<file path="src/rtl/demux_sel_sequencer.sv">
// Round-robin sequencer that drives demux_1_to_8 sel/data_in with dwell pulses and break-before-make gaps.
// Define DEMUX_SEQ_FIXED_PRIO_EN to use fixed priority (lowest request index wins) instead of round-robin.
module demux_sel_sequencer #(
  parameter int NUM_CH  = 8,
  parameter int SEL_W   = 3,
  parameter int DWELL_W = 8
) (
  input  logic               clk,
  input  logic               rst,
  input  logic               en,
  input  logic [NUM_CH-1:0]  req,
  input  logic [DWELL_W-1:0] dwell,
  output logic [SEL_W-1:0]   sel,
  output logic               data_out,
  output logic               busy,
  output logic               done
);

  localparam logic [1:0] IDLE   = 2'd0;
  localparam logic [1:0] ACTIVE = 2'd1;
  localparam logic [1:0] GAP    = 2'd2;

  logic [1:0]         state;
  logic [SEL_W-1:0]   ptr;
  logic [DWELL_W-1:0] cnt;
  logic [SEL_W-1:0]   winner;
  logic               found;
  logic [SEL_W-1:0]   idx;

`ifdef DEMUX_SEQ_FIXED_PRIO_EN
  // Scanning downward lets the lowest set index overwrite any higher one.
  always_comb begin
    winner = '0;
    found  = 1'b0;
    idx    = '0;
    for (int i = NUM_CH - 1; i >= 0; i--) begin
      idx = SEL_W'(i);
      if (req[idx]) begin
        winner = idx;
        found  = 1'b1;
      end
    end
  end
`else
  // Search starts at ptr; the SEL_W-bit add wraps because NUM_CH is a power of two.
  always_comb begin
    winner = ptr;
    found  = 1'b0;
    idx    = ptr;
    for (int i = 0; i < NUM_CH; i++) begin
      idx = ptr + SEL_W'(i);
      if (!found && req[idx]) begin
        winner = idx;
        found  = 1'b1;
      end
    end
  end
`endif

  always_ff @(posedge clk) begin
    if (rst) begin
      state    <= IDLE;
      sel      <= '0;
      data_out <= 1'b0;
      busy     <= 1'b0;
      done     <= 1'b0;
      ptr      <= '0;
      cnt      <= '0;
    end else begin
      case (state)
        IDLE: begin
          done <= 1'b0;
          if (en && found) begin
            state    <= ACTIVE;
            sel      <= winner;
            data_out <= 1'b1;
            busy     <= 1'b1;
            cnt      <= (dwell == '0) ? DWELL_W'(1) : dwell;
          end else begin
            data_out <= 1'b0;
            busy     <= 1'b0;
          end
        end
        ACTIVE: begin
          // sel stays put here; data_out drops first so the demux never strobes a wrong output.
          cnt <= cnt - DWELL_W'(1);
          if (!en || cnt == DWELL_W'(1)) begin
            state    <= GAP;
            data_out <= 1'b0;
            done     <= 1'b1;
`ifndef DEMUX_SEQ_FIXED_PRIO_EN
            ptr      <= sel + SEL_W'(1);
`endif
          end
        end
        GAP: begin
          state <= IDLE;
          done  <= 1'b0;
          busy  <= 1'b0;
        end
        default: begin
          state    <= IDLE;
          data_out <= 1'b0;
          busy     <= 1'b0;
          done     <= 1'b0;
        end
      endcase
    end
  end

endmodule
</file>
<file path="config.mk">
export PLATFORM = asap7
export DESIGN_NAME = demux_sel_sequencer
export DESIGN_NICKNAME = d
export VERILOG_FILES = /design/src/rtl/demux_sel_sequencer.sv
export SDC_FILE = /design/constraint.sdc
export NUM_CORES = 1
export LEC_CHECK = 0
export ABC_CLOCK_PERIOD_IN_PS = 641
export BUFFER_PORTS_ARGS = -buffer_cell BUFx2_ASAP7_75t_R
export CORE_ASPECT_RATIO = 0.9
export CORE_MARGIN = 1.5
export CORE_UTILIZATION = 40
export CORNER = TC
export DETAILED_ROUTE_END_ITERATION = 12
export SYNTH_ARGS = -nofsm -noshare
export SYNTH_HDL_FRONTEND = slang
export SYNTH_SLANG_ARGS = --single-unit
</file>
<file path="constraint.sdc">
# times in ps, capacitances in fF
create_clock -name clk -period 641 [get_ports clk]
set_clock_uncertainty 15 [all_clocks]
set_input_delay 32.05 -clock clk [delete_from_list [all_inputs] [get_ports clk]]
set_output_delay 32.05 -clock clk [all_outputs]
set_load 1 [all_outputs]
</file>
==> run_results.csv, run 1 <==
group,metric,value,unit
detailed_routing,wl_m2,250,um
global_routing,grt_max_degree,22,
clock_network,postCtsSetupRepairBufs,0,
global_routing,track_usage,5.62,%
detailed_routing,routed-wl-m4,47,um
sta,rsz0062_at_grt,"no",
die,fp.dieArea,132,um2
synthesis,synth_top_cell_by_area,"DFFHQNx1",
die,rows,29,
clock_network,cts_hold_buf,4,
layout,nets,278,
global_routing,grt_pass1_wl,974,um
clock_network,cts.path.max_buffers,2,
clock_network,clock-sinks,19,
worst_setup_path,crit_chain,"BUFx3, NAND2x1, OA211x2, OA33x2, OA211x2, AO31x2, NOR2x2, AO32x1, OA21x2",
synthesis,syn_area,28.7,um2
global_routing,grt-ovfl-total,0,
detailed_routing,avgViaCountPerCell,7.36,
synthesis,synth_cells,236,
detailed_routing,route.detailed.drc,0,
clock_network,htreeDepth,1,
layout,areaGrowthSynthToFinish,10.9,%
detailed_routing,routed_wl,603,um
worst_setup_path,cp.required,663,ps
outcome,status,"completed",
sta,hold_viol_final,0,
hold_path,min-delay-path-class,"in2reg",
sta,fmax,2110,MHz
synthesis,synth-seq-cells,19,
synthesis,avgSynthCellArea,0.122,um2
placement,placedCellCount,307,
worst_setup_path,end_kind,"flip-flop",
synthesis,synth_sequential_area_ratio,19.3,%
worst_setup_path,start_kind,"flip-flop",
worst_setup_path,cp_num_buf_inv,1,
global_routing,grt_pass1_vias,2063,
die,initial_core_util,41.1,%
synthesis,yosys.area.top_type_share,19.3,%
clock_network,path_clk_slew,36,ps
worst_setup_path,path_delay_family,"compound AO/OA/AOI/OAI gates",
layout,layout-drive-gt1-share,44.6,%
sta,fin_tns_setup,0,ps
worst_setup_path,crit_type,"reg2reg",
worst_setup_path,startpoint,"ptr[1]",
die,io_pins,25,
placement,dp_hpwl,468,um
die,chipWidth,11.9,um
worst_setup_path,worstPathMaxFanout,21,
layout,final_common_cell,"BUFx2",
detailed_routing,wire_per_inst,1.91,um
sta,post-route-min-period,474,ps
pwr,ir_drop,1.17,mV
detailed_routing,vias,2326,
synthesis,async_flop_share,0,%
layout,mostFrequentLayoutCells,"BUFx2 (32), INVx1 (25), DFFHQNx1 (19)",
clock_network,cts_tree,"built",
pwr,p_leak,24.7,nW
sta,slew_headroom,46.6,%
sta,setup_viol,0,
synthesis,synthesis.nets,255,
pwr,power_density,4210,mW/mm2
worst_setup_path,arrival,495,ps
worst_setup_path,crit_top_cell,"OA211x2",
hold_path,min-delay-start,"dwell[6]",
sta,tightest_slew,171,ps
worst_setup_path,r2r-start,"ptr[1]",
synthesis,synthTopCellsByArea,"DFFHQNx1 (19%), OA211x2 (7.3%), AO211x2 (4.9%)",
placement,io_buffers,24,
detailed_routing,drt-initial-drc-count,75,
layout,seq_area,5.54,um2
detailed_routing,ant_nets,0,
die,core-area,69.8,um2
job,cap_violations,0,
layout,diodes,0,
detailed_routing,first_pass_iters,3,
clock_network,cts_buffers,3,
clock_network,cts_resized,0,
die,chipHeight,11.0,um
sta,min_period_over_period,73.9,%
worst_setup_path,critical-path-max-stage-delay,127,ps
clock_network,cts_root_buffer,"BUFx2",
sta,finalMaxSlewViolations,0,
clock_network,insertion_delay,48,ps
layout,final_core_util,45.6,%
synthesis,synthFlopType,"DFFHQNx1",
worst_setup_path,crit_slowest_cell,"DFFHQNx1",
layout,fin_cells,316,
layout,multi_input_area,20.7,um2
synthesis,synth_warnings,1,
placement,place_congestion,0.541,
synthesis,synth_cell_types,39,
layout,fillCellCount,367,
detailed_routing,wl_m3,277,um
state kept, by name, indices dropped and copies added, names as in the netlist:
signal / flops
busy: 1
cnt: 8
data_out: 1
done: 1
ptr: 3
sel: 3
state: 2
per-layer routing:
| layer | GRT usage, % | part of all wire, % | vias to the layer above |
|---|---|---|---|
| M7 | 0 | 0 | - |
| M6 | 0 | 0 | 0 |
| M5 | 1.93 | 4.6 | 0 |
| M4 | 1.21 | 7.8 | 25 |
| M3 | 10.2 | 46 | 123 |
| M2 | 14.0 | 41 | 1256 |
| M1 | - | - | 922 |
worst min-delay path: stages:
cell,delay [ps]
BUFx2,15
BUFx2,19
AOI22x1,11
AOI21x1,10
cell families after synthesis:
| family | after synthesis | share of synthesized area, % |
|---|---|---|
| simple gates | 85 | 28.7 |
| buf+inv | 39 | 8.43 |
| xor+xnor | 10 | 5.59 |
| flops | 19 | 19.3 |
| compound gates | 83 | 38.0 |
power breakdown:
| group | internal, mW | total [mW] | leakage [nW] | switching [mW] |
|---|---|---|---|---|
| clock network | 0.0114 | 0.0230 | 0.512 | 0.0116 |
| registers | 0.0398 | 0.0455 | 4.27 | 0.00570 |
| logic | 0.0338 | 0.0656 | 19.9 | 0.0318 |
Yosys cell counts, types with 3 or more instances:
master and number:
AND2x2 12, AND3x1 13, AND4x1 6, AO211x2 6, AO21x1 13, AO32x1 8, AOI211x1 7, AOI21x1 8
AOI22x1 3, BUFx2 6, BUFx6f 4, DFFHQNx1 19, INVx1 25, NAND2x1 13, NOR2x1 4, OA211x2 18
OA21x2 12, OR2x2 9, OR3x1 12, OR4x1 5, XNOR2x2 8
stage by stage:
stage               cell area (um2)  setup WS, ps  power (mW)  hold WS, ps
floorplan                      28.7           271       0.104         24.3
global placement               31.0           170       0.112         42.1
detailed placement             31.0           173       0.112         42.3
CTS                            31.8           172       0.134        0.120
global route                   31.8           150       0.139         4.79
finish                         31.8           167       0.134         7.18
path summary, 6_finish.rpt:
path         endpoint  slack (ps)  cells past startpoint
max            cnt[3]         167                      9
min            cnt[6]           7                      4
max reg2reg    cnt[3]         167                      9
min reg2reg    cnt[2]          55                      2
layout make-up:
cell class	count	area share (%)
Multi-Input combinational cell	178	65.2
Sequential cell	19	17.4
Timing Repair Buffer	30	6.92
Clock buffer	4	1.33
Tap cell	58	5.31
Inverter	27	3.85
Note: power is estimated with default switching activity, not from simulation.
==> run 2: changes to the inputs <==
--- a/config.mk
+++ b/config.mk
@@ -5,7 +5,8 @@
 export SDC_FILE = /design/constraint.sdc
 export NUM_CORES = 1
 export LEC_CHECK = 0
-export ABC_CLOCK_PERIOD_IN_PS = 641
+export ABC_AREA = 1
+export ABC_CLOCK_PERIOD_IN_PS = 440
 export BUFFER_PORTS_ARGS = -buffer_cell BUFx2_ASAP7_75t_R
 export CORE_ASPECT_RATIO = 0.9
 export CORE_MARGIN = 1.5
==> constraint.sdc (replaced) <==
# times in ps, capacitances in fF
create_clock -name clk -period 440 [get_ports clk]
set_clock_uncertainty 15 [all_clocks]
set_input_delay 22 -clock clk [delete_from_list [all_inputs] [get_ports clk]]
set_output_delay 22 -clock clk [all_outputs]
set_load 1 [all_outputs]
==> run_results.csv, run 2 <==
group,metric,value,unit
detailed_routing,routed-wl-m4,29,um
sta,finalMaxSlewViolations,0,
worst_setup_path,r2r_end,"cnt[4]",
layout,final_common_cell,"AOI21x1",
clock_network,cts_tree,"built",
worst_setup_path,crit_type,"reg2reg",
detailed_routing,vias,2626,
detailed_routing,wl_m3,298,um
detailed_routing,wl_m2,323,um
layout,mostFrequentLayoutCells,"AOI21x1 (39), BUFx2 (36), NAND2x1 (33)",
sta,rsz0062_at_grt,"no",
synthesis,synthFlopType,"DFFHQNx1",
sta,hold_slack,5.11,ps
synthesis,synth-seq-cells,19,
global_routing,grt_pass1_vias,2442,
synthesis,synth_warnings,1,
die,core-area,86.3,um2
global_routing,grt_pass1_wl,1.12,mm
synthesis,synth.top_cells.by_count,"AOI21x1 (39), NAND2x1 (33), NOR2x1 (32)",
layout,layout-drive-gt1-share,33.1,%
sta,fin_tns_setup,0,ps
placement,pre_cts_slack,14.3,ps
die,chipHeight,12.0,um
synthesis,synth_top_cell_by_area,"DFFHQNx1",
worst_setup_path,crit_slowest_cell,"DFFHQNx1",
layout,fin_cells,408,
synthesis,synthesis.nets,326,
sta,setup_viol,0,
worst_setup_path,worstPathMaxFanout,13,
clock_network,htreeDepth,1,
detailed_routing,first_pass_iters,2,
sta,min_period_over_period,95.6,%
sta,post-route-min-period,420,ps
worst_setup_path,cp-endpoint,"cnt[4]",
job,cap_violations,0,
layout,areaGrowthSynthToFinish,11.7,%
global_routing,grt_max_degree,18,
synthesis,avgSynthCellArea,0.118,um2
sta,fmax,2380,MHz
worst_setup_path,start_kind,"flip-flop",
worst_setup_path,reg2reg_depth,13,
layout,nets,364,
hold_path,min-delay-path-class,"in2reg",
worst_setup_path,cp.required,459,ps
worst_setup_path,startpoint,"ptr[0]",
placement,place_congestion,0.532,
pwr,ir_drop,1.41,mV
sta,tightest_slew,163,ps
sta,slew_headroom,49.2,%
sta,hold_viol_final,0,
detailed_routing,route.detailed.drc,0,
die,rows,32,
layout,top_register,"cnt",
worst_setup_path,end_kind,"flip-flop",
clock_network,clock-sinks,19,
clock_network,cts.path.max_buffers,2,
detailed_routing,wire_per_inst,1.65,um
global_routing,grt-ovfl-total,0,
synthesis,synth_cell_types,35,
synthesis,synth_cells,307,
die,io_pins,25,
clock_network,cts_buffers,3,
placement,dp_hpwl,573,um
synthesis,syn_area,36.1,um2
layout,largest_registers,"cnt: 8 flops, ptr: 3 flops, sel: 3 flops",
placement,placed_cell_area,39.1,um2
placement,placedCellCount,392,
die,chipWidth,13.0,um
worst_setup_path,crit_top_cell,"BUFx6f",
worst_setup_path,r2r-start,"ptr[0]",
die,fp.dieArea,156,um2
detailed_routing,routed_wl,674,um
global_routing,track_usage,5.28,%
detailed_routing,ant_nets,0,
synthesis,yosys.area.top_type_share,15.3,%
worst_setup_path,arrival,440,ps
layout,diodes,0,
placement,io_buffers,24,
synthesis,async_flop_share,0,%
clock_network,path_clk_slew,32,ps
clock_network,cts_root_buffer,"BUFx2",
detailed_routing,avgViaCountPerCell,6.44,
layout,final_core_util,46.8,%
clock_network,insertion_delay,46,ps
synthesis,synthTopCellsByArea,"DFFHQNx1 (15%), AOI21x1 (13%), OAI21x1 (10%)",
outcome,status,"completed",
die,initial_core_util,41.9,%
synthesis,synth_sequential_area_ratio,15.3,%
synthesis,synthMostInstantiatedCell,"AOI21x1",
layout,postLayoutCellArea,40.4,um2
layout,largest_reg_flops,8,
pwr,finalPower,221,uW
sta,fin_ws,19.5,ps
detailed_routing,drt-initial-drc-count,63,
worst_setup_path,crit_chain,"BUFx6f, XOR2x2, BUFx6f, NAND2x1, AND3x4, NOR2x2, INVx3, NOR3x2, NAND3x2, NAND3x2, BUFx6f, NAND3x1, AOI21x1",
pwr,p_leak,32.2,nW
worst_setup_path,r2r_slack,20,ps
pwr,power_density,5470,mW/mm2
worst_setup_path,critical-path-max-stage-delay,65,ps
-- run 2: cell types whose count changed after synthesis, moves of 7 or more --
cell | before | now
AO32x1 | 8 | 0
NAND2x1 | 13 | 33
OR2x2 | 9 | 2
OR3x1 | 12 | 0
OA211x2 | 18 | 1
OAI21x1 | 0 | 31
NAND3x1 | 0 | 13
AND3x1 | 13 | 5
NOR2x1 | 4 | 32
AOI21x1 | 8 | 39
-- run 2: how the worst min path moves through the flow --
| stage | startpoint | end | slack (ps) | depth (start not counted) |
|---|---|---|---|---|
| finish | en | sel[0] | 5 | 4 |
| floorplan | rst | cnt[7] | 15 | 3 |
| detailed placement | busy | busy | 44 | 1 |
| CTS | dwell[4] | cnt[4] | 0.7 | 4 |
| global placement | busy | busy | 44 | 1 |
| global route | rst | cnt[0] | 6 | 3 |
-- run 2: repair_timing --
action,4_1_cts,5_1_grt
hold endpoints to repair,11,1
resized for setup,0,1
hold buffers,7,1
endpoints found under the setup margin,0,5
setup buffers,0,4
-- run 2: layout make-up --
class / instances / area [um2]
clock buffer: 4 / 0.292
multi-input combinational: 239 / 27.1
timing repair buffer: 44 / 3.62
fill: 472 / 46.0
tap: 64 / 1.87
inverter: 38 / 1.90
sequential: 19 / 5.55
-- run 2: critical path, delay by kind of cell (launching register included) --
kind / cells / cell delay [ps]
buffers and inverters: 4 / 99
AOI/OAI and AO/OA: 1 / 14
and+or+nand+nor: 7 / 158
xor gates and xnor gates: 1 / 50
DFF: 1 / 65
-- run 2: metal layers --
layer | GRT usage, % | part of all wire [%] | vias up
M7 | 0 | 0 | -
M6 | 0 | 0 | 0
M5 | 1.03 | 3.3 | 0
M4 | 1.31 | 4.3 | 20
M3 | 9.36 | 44 | 73
M2 | 14.1 | 48 | 1443
M1 | - | - | 1090
-- run 2: power by group --
group          switching [mW]  internal [mW]  leakage, nW
clock network          0.0159        0.00930        0.273
logic                  0.0821         0.0504         27.6
registers             0.00567         0.0575         4.32
-- run 2: kinds of logic after synthesis --
family / after synthesis / share of synthesized area, %
AO/OA/AOI/OAI: 104 / 32.2
XOR/XNOR: 7 / 3.11
buffers and inverters: 49 / 9.60
flip-flops: 19 / 15.3
AND/OR/NAND/NOR: 128 / 39.8
==> run 3: changes to the inputs <==
--- a/config.mk
+++ b/config.mk
@@ -10,9 +10,10 @@
 export BUFFER_PORTS_ARGS = -buffer_cell BUFx2_ASAP7_75t_R
 export CORE_ASPECT_RATIO = 0.9
 export CORE_MARGIN = 1.5
-export CORE_UTILIZATION = 40
+export CORE_UTILIZATION = 60
 export CORNER = TC
 export DETAILED_ROUTE_END_ITERATION = 12
+export PLACE_DENSITY = 0.82
 export SYNTH_ARGS = -nofsm -noshare
 export SYNTH_HDL_FRONTEND = slang
 export SYNTH_SLANG_ARGS = --single-unit
==> run_results.csv, run 3 (same netlist as run 2, synthesis figures left out) <==
group,metric,value,unit
pwr,seq_power_share,27.7,%
layout,nets,360,
detailed_routing,avgViaCountPerCell,6.76,
die,rows,26,
pwr,p_clk_share,14.6,%
global_routing,grt-ovfl-total,0,
layout,final_core_util,69.3,%
layout,areaGrowthSynthToFinish,9.80,%
clock_network,htreeDepth,1,
clock_network,cts.path.max_buffers,2,
placement,dp_hpwl,531,um
layout,layout-drive-gt1-share,32.9,%
placement,place_congestion,0.571,
job,cap_violations,0,
clock_network,clock-sinks,19,
layout,diodes,0,
detailed_routing,first_pass_iters,5,
pwr,ir_drop,1.74,mV
detailed_routing,vias,2651,
global_routing,grt_max_degree,23,
global_routing,grt_pass1_wl,1.08,mm
worst_setup_path,cp.required,458,ps
pwr,finalPower,228,uW
placement,placedCellCount,378,
die,core-area,57.2,um2
global_routing,track_usage,6.85,%
sta,finalMaxSlewViolations,0,
layout,largest_reg_flops,8,
hold_path,min-delay-start,"en",
global_routing,grt_pass1_vias,2411,
layout,fillCellCount,302,
sta,hold_slack,2.18,ps
detailed_routing,wire_per_inst,1.66,um
worst_setup_path,worstPathMaxFanout,11,
worst_setup_path,crit_type,"reg2reg",
layout,mostFrequentLayoutCells,"AOI21x1 (39), BUFx2 (35), NOR2x1 (32), NAND2x1 (32)",
worst_setup_path,crit_slowest_cell,"DFFHQNx2",
sta,min_period_over_period,96.8,%
pwr,p_leak,31.6,nW
detailed_routing,routed_wl,650,um
die,initial_core_util,63.1,%
sta,fin_tns_setup,0,ps
pwr,p_int,123,uW
sta,setup_viol,0,
clock_network,cts_buffers,3,
layout,top_register,"cnt",
hold_path,min-delay-path-class,"in2reg",
die,chipWidth,11.2,um
sta,slew_headroom,49.9,%
layout,largest_registers,"cnt: 8 flops, ptr: 3 flops, sel: 3 flops",
worst_setup_path,start_kind,"flip-flop",
detailed_routing,route.detailed.drc,0,
clock_network,cts_tree,"built",
worst_setup_path,arrival,444,ps
sta,tightest_slew,160,ps
worst_setup_path,end_kind,"flip-flop",
worst_setup_path,crit_chain,"BUFx3, INVx3, AOI21x1, OAI21x1, AND2x2, OAI21x1, NOR3x2, NAND3x2, NAND3x2, BUFx3, NAND3x1, AOI21x1",
pwr,swShare,46.0,%
pwr,power.switching,105,uW
sta,hold_viol_final,0,
outcome,status,"completed",
sta,rsz0062_at_grt,"no",
layout,fin_cells,392,
worst_setup_path,critical-path-max-stage-delay,83,ps
placement,io_buffers,24,
die,chipHeight,10.4,um
worst_setup_path,startpoint,"ptr[1]",
clock_network,insertion_delay,47,ps
worst_setup_path,r2r-start,"ptr[1]",
pwr,power_density,5750,mW/mm2
detailed_routing,drt-initial-drc-count,63,
detailed_routing,ant_nets,0,
die,io_pins,25,
pwr,p_comb_share,57.7,%
clock_network,path_clk_slew,35,ps
layout,final_common_cell,"AOI21x1",
die,fp.dieArea,116,um2
clock_network,cts_root_buffer,"BUFx2",
sta,post-route-min-period,426,ps
sta,fmax,2350,MHz
## run 3: cell count changes in the layout (fill, tap and decap cells not counted), sizes merged
cell | before | now
BUF | 48 | 44
## run 3: layout make-up
type                            instances  area (um2)  area share, %
Timing Repair Buffer                   40        3.09           7.79
Clock buffer                            4       0.423           1.07
Multi-Input combinational cell        239        27.2           68.5
Inverter                               38        1.90           4.78
Tap cell                               52        1.52           3.82
Sequential cell                        19        5.57           14.0
## run 3: critical path, delay by kind of cell, from the launching register on
| kind | cells | cell delay (ps) |
|---|---|---|
| AND/OR/NAND/NOR | 5 | 120 |
| flip-flops | 1 | 83 |
| buffers and inverters | 3 | 112 |
| AO/OA/AOI/OAI | 4 | 77 |
## run 3: per-layer routing
layer  vias up  wire, um  GRT usage (%)
M6           0         0              0
M1        1082         -              -
M2        1417       264           17.1
M5           0        21           1.55
M7           -         0              0
M3         132       308           12.7
M4          20        56           1.78
## run 3: repair_timing
action,4_1_cts,5_1_grt
setup endpoints to repair,0,9
gates resized for setup,0,3
hold buffers,8,0
setup buffers,0,2
endpoints found under the hold margin,11,0
## run 3: metrics by stage
stage / worst slack [ps] / area (um2)
floorplan: 51.7 / 36.1
global placement: 14.9 / 38.4
detailed placement: 6.30 / 38.4
CTS: 4.89 / 39.4
global route: 0.308 / 39.7
finish: 14.2 / 39.7
## run 3: path summary, 6_finish.rpt
path	slack, ps	end	cells after the start
max reg2reg	14	cnt[0]	12
min reg2reg	45	busy	1
min	2	sel[0]	4
max	14	cnt[0]	12
## run 3: power groups by stage
stage / combinational [mW] / clock, mW / sequential, mW
2_1_floorplan: 0.117 / 0 / 0.0639
6_report: 0.132 / 0.0334 / 0.0632
5_1_grt: 0.137 / 0.0346 / 0.0636
3_3_place_gp: 0.127 / 0 / 0.0653
3_5_place_dp: 0.129 / 0 / 0.0653
4_1_cts: 0.130 / 0.0332 / 0.0631
